<file path="src/rtl/lbp_pkg.sv">
// Shared types, neighbour bit positions and the optional uniform-label function for the LBP engine.
// Optional build macro LBP_UNIFORM_EN adds the rotation-invariant uniform label helper.
package lbp_pkg;

  typedef enum logic [1:0] {IDLE, READ, DRAIN, DONE} state_t;

  localparam int NB_TL = 0;
  localparam int NB_T  = 1;
  localparam int NB_TR = 2;
  localparam int NB_L  = 3;
  localparam int NB_R  = 4;
  localparam int NB_BL = 5;
  localparam int NB_B  = 6;
  localparam int NB_BR = 7;

`ifdef LBP_UNIFORM_EN
  // Walk the neighbours clockwise so transitions are counted around the true ring.
  function automatic logic [7:0] uniform_label(input logic [7:0] code);
    logic [7:0] ring;
    logic [3:0] trans;
    logic [3:0] ones;
    ring  = {code[NB_L], code[NB_BL], code[NB_B], code[NB_BR],
             code[NB_R], code[NB_TR], code[NB_T], code[NB_TL]};
    trans = '0;
    ones  = '0;
    for (int i = 0; i < 8; i++) begin
      trans = trans + 4'(ring[i] != ring[(i + 1) % 8]);
      ones  = ones + 4'(ring[i]);
    end
    return (trans <= 4'd2) ? {4'd0, ones} : 8'd9;
  endfunction
`endif

endpackage

</file>
<file path="src/rtl/lbp_stream_engine_if.sv">
// Pixel-read and code-write bus of the LBP engine; master is the engine, slave the memory side.
// No back-pressure on the write side; reads stall on gray_ready.
interface lbp_stream_engine_if #(
  parameter int ADDR_W = 14,
  parameter int PIX_W  = 8
);
  logic [ADDR_W-1:0] gray_addr;
  logic              gray_req;
  logic              gray_ready;
  logic [PIX_W-1:0]  gray_data;
  logic [ADDR_W-1:0] lbp_addr;
  logic              lbp_valid;
  logic [7:0]        lbp_data;
  logic              finish;

  modport master (
    output gray_addr, gray_req, lbp_addr, lbp_valid, lbp_data, finish,
    input  gray_ready, gray_data
  );

  modport slave (
    input  gray_addr, gray_req, lbp_addr, lbp_valid, lbp_data, finish,
    output gray_ready, gray_data
  );
endinterface

</file>
<file path="src/rtl/lbp_line_buffer.sv">
// One image row of delay: o_dout is the sample written DEPTH enabled cycles ago (circular RAM).
// Advances only when i_en is high; no internal back-pressure.
module lbp_line_buffer #(
  parameter int DEPTH = 128,
  parameter int PIX_W = 8
) (
  input  logic             clk,
  input  logic             reset_n,
  input  logic             i_en,
  input  logic [PIX_W-1:0] i_din,
  output logic [PIX_W-1:0] o_dout
);
  localparam int PTR_W = $clog2(DEPTH);

  logic [PIX_W-1:0] r_mem [DEPTH];
  logic [PTR_W-1:0] r_ptr;

  // Read-before-write at the same slot gives exactly DEPTH samples of delay.
  assign o_dout = r_mem[r_ptr];

  always_ff @(posedge clk or negedge reset_n) begin
    if (!reset_n) begin
      r_ptr <= '0;
    end else if (i_en) begin
      r_ptr <= (r_ptr == PTR_W'(DEPTH - 1)) ? '0 : r_ptr + 1'b1;
    end
  end

  always_ff @(posedge clk) begin
    if (i_en) begin
      r_mem[r_ptr] <= i_din;
    end
  end
endmodule

</file>
<file path="src/rtl/lbp_stream_engine.sv">
// Streaming 3x3 LBP engine: code for centre k-IMG_W-1 is written the cycle after pixel k is read.
// Reads stall on gray_ready; writes are never stalled. LBP_UNIFORM_EN selects uniform labels.
module lbp_stream_engine
  import lbp_pkg::*;
#(
  parameter int IMG_W  = 128,
  parameter int IMG_H  = 128,
  parameter int PIX_W  = 8,
  parameter int ADDR_W = $clog2(IMG_W * IMG_H)
) (
  input  logic                clk,
  input  logic                reset_n,
  lbp_stream_engine_if.master bus
);
  localparam int CX_W = $clog2(IMG_W);
  localparam int CY_W = $clog2(IMG_H);
  localparam logic [ADDR_W-1:0] LAST       = ADDR_W'(IMG_W * IMG_H - 1);
  localparam logic [ADDR_W-1:0] FIRST_EMIT = ADDR_W'(IMG_W + 1);

  state_t            r_state, w_state_nxt;
  logic              w_accept, w_emit, w_border;
  logic [7:0]        w_code, w_out;
  logic [PIX_W-1:0]  w_lb1, w_lb2;
  logic [PIX_W-1:0]  r_win [3][3];
  logic [ADDR_W-1:0] r_gaddr, r_caddr, r_laddr;
  logic              r_req, r_valid, r_finish;
  logic [7:0]        r_data;
  logic [CX_W-1:0]   r_cx;
  logic [CY_W-1:0]   r_cy;

  lbp_line_buffer #(.DEPTH(IMG_W), .PIX_W(PIX_W)) u_lb1 (
    .clk(clk), .reset_n(reset_n), .i_en(w_accept), .i_din(bus.gray_data), .o_dout(w_lb1)
  );
  lbp_line_buffer #(.DEPTH(IMG_W), .PIX_W(PIX_W)) u_lb2 (
    .clk(clk), .reset_n(reset_n), .i_en(w_accept), .i_din(w_lb1), .o_dout(w_lb2)
  );

  always_ff @(posedge clk or negedge reset_n) begin
    if (!reset_n) r_state <= IDLE;
    else          r_state <= w_state_nxt;
  end

  always_comb begin
    w_state_nxt = r_state;
    unique case (r_state)
      IDLE:    if (bus.gray_ready) w_state_nxt = READ;
      READ:    if (w_accept && r_gaddr == LAST) w_state_nxt = DRAIN;
      DRAIN:   if (r_caddr == LAST) w_state_nxt = DONE;
      DONE:    w_state_nxt = DONE;
      default: w_state_nxt = IDLE;
    endcase
  end

  always_comb begin
    w_accept = (r_state == READ) && r_req && bus.gray_ready;
    w_emit   = (w_accept && r_gaddr >= FIRST_EMIT) || (r_state == DRAIN);
  end

  // Right column of the window is still one pixel behind; take the newest column from the
  // incoming pixel and the line-buffer taps so the code is ready for the registered write.
  always_comb begin
    w_code         = '0;
    w_code[NB_TL]  = r_win[0][1] >= r_win[1][2];
    w_code[NB_T]   = r_win[0][2] >= r_win[1][2];
    w_code[NB_TR]  = w_lb2       >= r_win[1][2];
    w_code[NB_L]   = r_win[1][1] >= r_win[1][2];
    w_code[NB_R]   = w_lb1       >= r_win[1][2];
    w_code[NB_BL]  = r_win[2][1] >= r_win[1][2];
    w_code[NB_B]   = r_win[2][2] >= r_win[1][2];
    w_code[NB_BR]  = bus.gray_data >= r_win[1][2];
    w_border = (r_cx == '0) || (r_cx == CX_W'(IMG_W - 1)) ||
               (r_cy == '0) || (r_cy == CY_W'(IMG_H - 1));
`ifdef LBP_UNIFORM_EN
    w_out = w_border ? 8'd0 : uniform_label(w_code);
`else
    w_out = w_border ? 8'd0 : w_code;
`endif
  end

  always_ff @(posedge clk or negedge reset_n) begin
    if (!reset_n) begin
      r_gaddr  <= '0;
      r_req    <= 1'b0;
      r_caddr  <= '0;
      r_laddr  <= '0;
      r_cx     <= '0;
      r_cy     <= '0;
      r_valid  <= 1'b0;
      r_data   <= '0;
      r_finish <= 1'b0;
      for (int r = 0; r < 3; r++) begin
        for (int c = 0; c < 3; c++) begin
          r_win[r][c] <= '0;
        end
      end
    end else begin
      if (r_state == IDLE && bus.gray_ready) r_req <= 1'b1;
      if (w_accept) begin
        r_gaddr <= r_gaddr + 1'b1;
        if (r_gaddr == LAST) r_req <= 1'b0;
        for (int r = 0; r < 3; r++) begin
          r_win[r][0] <= r_win[r][1];
          r_win[r][1] <= r_win[r][2];
        end
        r_win[0][2] <= w_lb2;
        r_win[1][2] <= w_lb1;
        r_win[2][2] <= bus.gray_data;
      end
      r_valid <= w_emit;
      if (w_emit) begin
        r_laddr <= r_caddr;
        r_data  <= w_out;
        r_caddr <= r_caddr + 1'b1;
        if (r_cx == CX_W'(IMG_W - 1)) begin
          r_cx <= '0;
          r_cy <= r_cy + 1'b1;
        end else begin
          r_cx <= r_cx + 1'b1;
        end
      end
      if (r_state == DONE) r_finish <= 1'b1;
    end
  end

  assign bus.gray_addr = r_gaddr;
  assign bus.gray_req  = r_req;
  assign bus.lbp_addr  = r_laddr;
  assign bus.lbp_valid = r_valid;
  assign bus.lbp_data  = r_data;
  assign bus.finish    = r_finish;
endmodule
</file>
<file path="src/flat_wrapper.sv">
// flat-port wrapper written by rule: the top's interface ports become plain ports
module lbp_stream_engine_flat import lbp_pkg::*;
#(
  parameter int IMG_W  = 128,
  parameter int IMG_H  = 128,
  parameter int PIX_W  = 8,
  parameter int ADDR_W = $clog2(IMG_W * IMG_H)
)
  (clk, reset_n, bus_gray_addr, bus_gray_req, bus_lbp_addr, bus_lbp_valid, bus_lbp_data, bus_finish, bus_gray_ready, bus_gray_data);
  lbp_stream_engine_if #(.ADDR_W(ADDR_W), .PIX_W(PIX_W)) bus_i ();
  input  logic clk;
  input  logic reset_n;
  output wire logic [$bits(bus_i.gray_addr)-1:0] bus_gray_addr;
  output wire logic [$bits(bus_i.gray_req)-1:0] bus_gray_req;
  output wire logic [$bits(bus_i.lbp_addr)-1:0] bus_lbp_addr;
  output wire logic [$bits(bus_i.lbp_valid)-1:0] bus_lbp_valid;
  output wire logic [$bits(bus_i.lbp_data)-1:0] bus_lbp_data;
  output wire logic [$bits(bus_i.finish)-1:0] bus_finish;
  input wire logic [$bits(bus_i.gray_ready)-1:0] bus_gray_ready;
  input wire logic [$bits(bus_i.gray_data)-1:0] bus_gray_data;
  assign bus_gray_addr = bus_i.gray_addr;
  assign bus_gray_req = bus_i.gray_req;
  assign bus_lbp_addr = bus_i.lbp_addr;
  assign bus_lbp_valid = bus_i.lbp_valid;
  assign bus_lbp_data = bus_i.lbp_data;
  assign bus_finish = bus_i.finish;
  assign bus_i.gray_ready = bus_gray_ready;
  assign bus_i.gray_data = bus_gray_data;
  lbp_stream_engine #(.IMG_W(IMG_W), .IMG_H(IMG_H), .PIX_W(PIX_W), .ADDR_W(ADDR_W)) u_core (.clk(clk), .reset_n(reset_n), .bus(bus_i));
endmodule
</file>
<file path="config.mk">
export PLATFORM = asap7
export DESIGN_NAME = lbp_stream_engine_flat
export DESIGN_NICKNAME = d
export VERILOG_FILES = /design/src/rtl/lbp_pkg.sv /design/src/rtl/lbp_stream_engine_if.sv /design/src/rtl/lbp_line_buffer.sv /design/src/rtl/lbp_stream_engine.sv /design/src/flat_wrapper.sv
export SDC_FILE = /design/constraint.sdc
export NUM_CORES = 2
export LEC_CHECK = 0
export ABC_CLOCK_PERIOD_IN_PS = 720
export BUFFER_PORTS_ARGS = -buffer_cell BUFx2_ASAP7_75t_R
export CAP_MARGIN = 20
export CELL_PAD_IN_SITES_DETAIL_PLACEMENT = 1
export CELL_PAD_IN_SITES_GLOBAL_PLACEMENT = 2
export CORE_MARGIN = 1.2
export CORE_UTILIZATION = 45
export CORNER = BC
export CTS_BUF_LIST = BUFx8_ASAP7_75t_R
export DETAILED_ROUTE_END_ITERATION = 8
export PLACE_DENSITY_LB_ADDON = 0.3
export SETUP_SLACK_MARGIN = 2.0
export SLEW_MARGIN = 30
export SYNTH_ARGS = -nofsm -noshare
export SYNTH_HDL_FRONTEND = slang
export SYNTH_SLANG_ARGS = --single-unit
</file>
<file path="constraint.sdc">
# times in ps, capacitances in fF
create_clock -name clk -period 720 [get_ports clk]
set_clock_uncertainty 20 [all_clocks]
set_input_delay 108 -clock clk [delete_from_list [all_inputs] [get_ports clk]]
set_output_delay 108 -clock clk [all_outputs]
set_load 1 [all_outputs]
</file>
==> flow_summary.json <==
{
  "cts_root_buf": "BUFx8",
  "crit_type": "reg -> reg",
  "power.leakage_uw": 1.11,
  "clockBufferDepth": 4,
  "cp_cell_sequence": "INVx2 > BUFx6f > BUFx16f > OR3x1 > AO33x2 > OA33x2 > NAND2x2 > BUFx6f > AOI21x1",
  "ant_nets": 0,
  "fin_util_pct": 46.1,
  "avgSynthCellArea_um2": 0.128,
  "die_w_um": 60.2,
  "wl_um": 40000,
  "r2r_setup_slack_ps": 124,
  "wl_per_cell_um": 3.33,
  "layout.nets": 11200,
  "startpoint_type": "flip-flop",
  "arrival_ps": 669,
  "die_area_um2": 3630,
  "dpl.hpwl_um": 24100,
  "tritoncts": "done",
  "grt_util_all_layers_pct": 12.7,
  "finalSetupViolations": 0,
  "grt_pass1_vias": 94700,
  "layout_setup_ws_ps": 124,
  "grt_start_max_net_pins": 125,
  "vias": 104000,
  "required_ps": 792,
  "outcome": "finished clean",
  "die_h_um": 60.2,
  "crit_top_cell": "BUFx6f",
  "rows": 213,
  "hold_viol": 0,
  "min_period_ps": 596,
  "critical-path-max-stage-delay_ps": 70,
  "drc": 0,
  "yosysWarningCount": 1,
  "ys_seq_area_share_pct": 43.0,
  "power_uw": 8360,
  "place_ws_ps": 181,
  "fmax_mhz": 1680,
  "cts_made_buffers": 268,
  "cts_sinks": 2179,
  "numPortBuffers": 49,
  "cp-end-kind": "flip-flop",
  "io_pins": 50,
  "ys_types": 38,
  "maxCapViolations": 0,
  "hold_path_class": "reg -> reg",
  "avgViaCountPerCell": 8.69,
  "antenna_cells": 0,
  "maxSlewViolCount": 0,
  "gp_congestion": 0.578,
  "ir_drop_uv": 2040,
  "cts_resized": 0,
  "drt_iter0_drc": 2105,
  "drive_gt1_share_pct": 27.4,
  "clock_latency_ps": 103,
  "dr.pass1.iters": 6,
  "start_util_pct": 45.3,
  "final.period_utilization_pct": 82.8,
  "finalSetupTns_ps": 0,
  "area_delta_synth_final_pct": 1.78,
  "syn_area_um2": 1500,
  "slowest_stage": "DFFASRHQNx1",
  "h-tree-depth": 5,
  "p_per_area_nw_per_um2": 5460,
  "clkTransAtPathRegs_ps": 11,
  "rsz0062_at_grt": "false",
  "hold_slack_ps": 17.2,
  "cp_max_fo": 43,
  "worst_pin_slew_ps": 229,
  "ys_ff_latch": 2179,
  "synth_cells": 11700,
  "core_um2": 3320,
  "grt.overflow.total": 0,
  "grt_pass1_wl_um": 57900,
  "slew_headroom_pct": 28.6
}
-- critical path, delay by kind of cell, from the launching register on --
kind                   cells  cell delay (ps)
AO/OA/AOI/OAI              3               99
buffers and inverters      4              138
flip-flops                 1               70
AND/OR/NAND/NOR            2              101
-- cell type report --
class                      instances  area (um2)
tap                              641        18.7
sequential                      2179         647
multi-input combinational       7690         739
tie                              131        5.73
clock inverter                   137        6.90
inverter                         691        30.4
timing repair buffer             223        25.5
clock buffer                     327        57.2
fill                           20500        1790
-- placed cells by master (no fill, tap or decap), types with 18 or more instances in the layout --
master	n
OA211x2	641
AO33x2	111
OR4x1	20
OR3x1	516
BUFx2	44
OAI21x1	30
AOI22x1	172
OR2x2	68
BUFx3	116
XOR2x2	18
AOI21x1	324
NAND2x1	1262
INVx1	790
TIEHIx1	131
AND3x1	278
AND4x1	22
BUFx8	327
AND2x2	769
BUFx6f	46
NOR2x1	1012
AO21x1	1483
OA21x2	833
DFFASRHQNx1	131
DFFHQNx1	2048
XNOR2x2	26
MAJx2	41
-- cells in the mapped netlist, drive strengths merged --
| master | n | area share, % |
|---|---|---|
| DFFHQN | 2048 | 40 |
| AO21 | 1483 | 8.6 |
| NAND2 | 1263 | 7.3 |
| BUF | 1166 | 5.8 |
| NOR2 | 1015 | 5.9 |
| OA21 | 833 | 5.7 |
| AND2 | 770 | 4.5 |
| INV | 691 | 2.0 |
| OA211 | 641 | 5.0 |
| OR3 | 517 | 3.0 |
| AOI21 | 324 | 2.5 |
| AND3 | 278 | 1.6 |
| AOI22 | 172 | 1.7 |
| DFFASRHQN | 131 | 3.3 |
| AO33 | 111 | 1.1 |
| OR2 | 68 | 0.40 |
| MAJ | 41 | 0.36 |
| OAI21 | 30 | 0.23 |
| XNOR2 | 26 | 0.28 |
| AND4 | 23 | 0.16 |
| OR4 | 22 | 0.15 |
| XOR2 | 18 | 0.19 |
| AO22 | 15 | 0.13 |
| AO221 | 11 | 0.11 |
| OA33 | 10 | 0.097 |
| OR5 | 9 | 0.070 |
| OAI22 | 5 | 0.048 |
| NOR3 | 3 | 0.032 |
| OA221 | 1 | 0.016 |
| OA22 | 1 | 0.0097 |
| TIEHI | 1 | 0.0029 |
-- cell families after synthesis --
| logic type | Yosys count | share of synthesized area (%) |
|---|---|---|
| AO/OA/AOI/OAI | 3637 | 25.1 |
| XOR/XNOR | 44 | 0.469 |
| adder cells (fa/ha/maj) | 41 | 0.358 |
| buffers and inverters | 1857 | 7.85 |
| flip-flops | 2179 | 43.0 |
| other | 1 | 0.00291 |
| AND/OR/NAND/NOR | 3968 | 23.2 |
-- power by group --
part | leakage [uW] | internal, uW | switching [uW]
Combinational | 0.776 | 8.29 | 57.0
Clock | 0.0530 | 2090 | 1730
Sequential | 0.276 | 4480 | 0
Total | 1.11 | 6580 | 1790
-- sequential cells by signal, summed over array words and instances (netlist names), 8 cells and up --
register              count
u_core.bus.gray_addr     14
u_core.bus.lbp_addr      14
u_core.bus.lbp_data       8
u_core.r_caddr           14
u_core.r_win             48
u_core.u_lb1.r_mem     1024
u_core.u_lb2.r_mem     1024
-- path summary, 6_finish.rpt --
kind | startpoint | endpoint | cells past startpoint
max | u_core.u_lb1.r_ptr[2] | u_core.u_lb2.r_mem[87][4] | 9
max in group asynchronous | reset_n | u_core.u_lb2.r_ptr[5] | 5
max reg2reg | u_core.u_lb1.r_ptr[2] | u_core.u_lb2.r_mem[87][4] | 9
min reg2reg | u_core.u_lb2.r_mem[0][7] | u_core.u_lb2.r_mem[0][7] | 1
min | u_core.u_lb2.r_mem[0][7] | u_core.u_lb2.r_mem[0][7] | 1
min in group asynchronous | reset_n | u_core.r_cx[4] | 4
-- per-stage QoR --
stage          std cells  instance area [um2]
2_1_floorplan      11900                 1510
3_3_place_gp       11500                 1460
3_5_place_dp       11500                 1460
4_1_cts            12000                 1530
5_1_grt            12000                 1530
6_report           12000                 1530
-- layer usage --
| layer | track usage (%) | wire [um] | up-vias |
|---|---|---|---|
| M1 | - | - | 38100 |
| M6 | 0 | 2 | 0 |
| M2 | 29.8 | 15700 | 60400 |
| M7 | 0 | 0 | - |
| M5 | 1.99 | 846 | 2 |
| M4 | 2.11 | 3170 | 626 |
| M3 | 27.6 | 20300 | 5257 |
-- what timing repair did --
item                      4_1_cts  5_1_grt
setup buffers                   0        0
hold buffers                    4        0
hold endpoints to repair       36        0
Power figures use the tool's default switching activity.
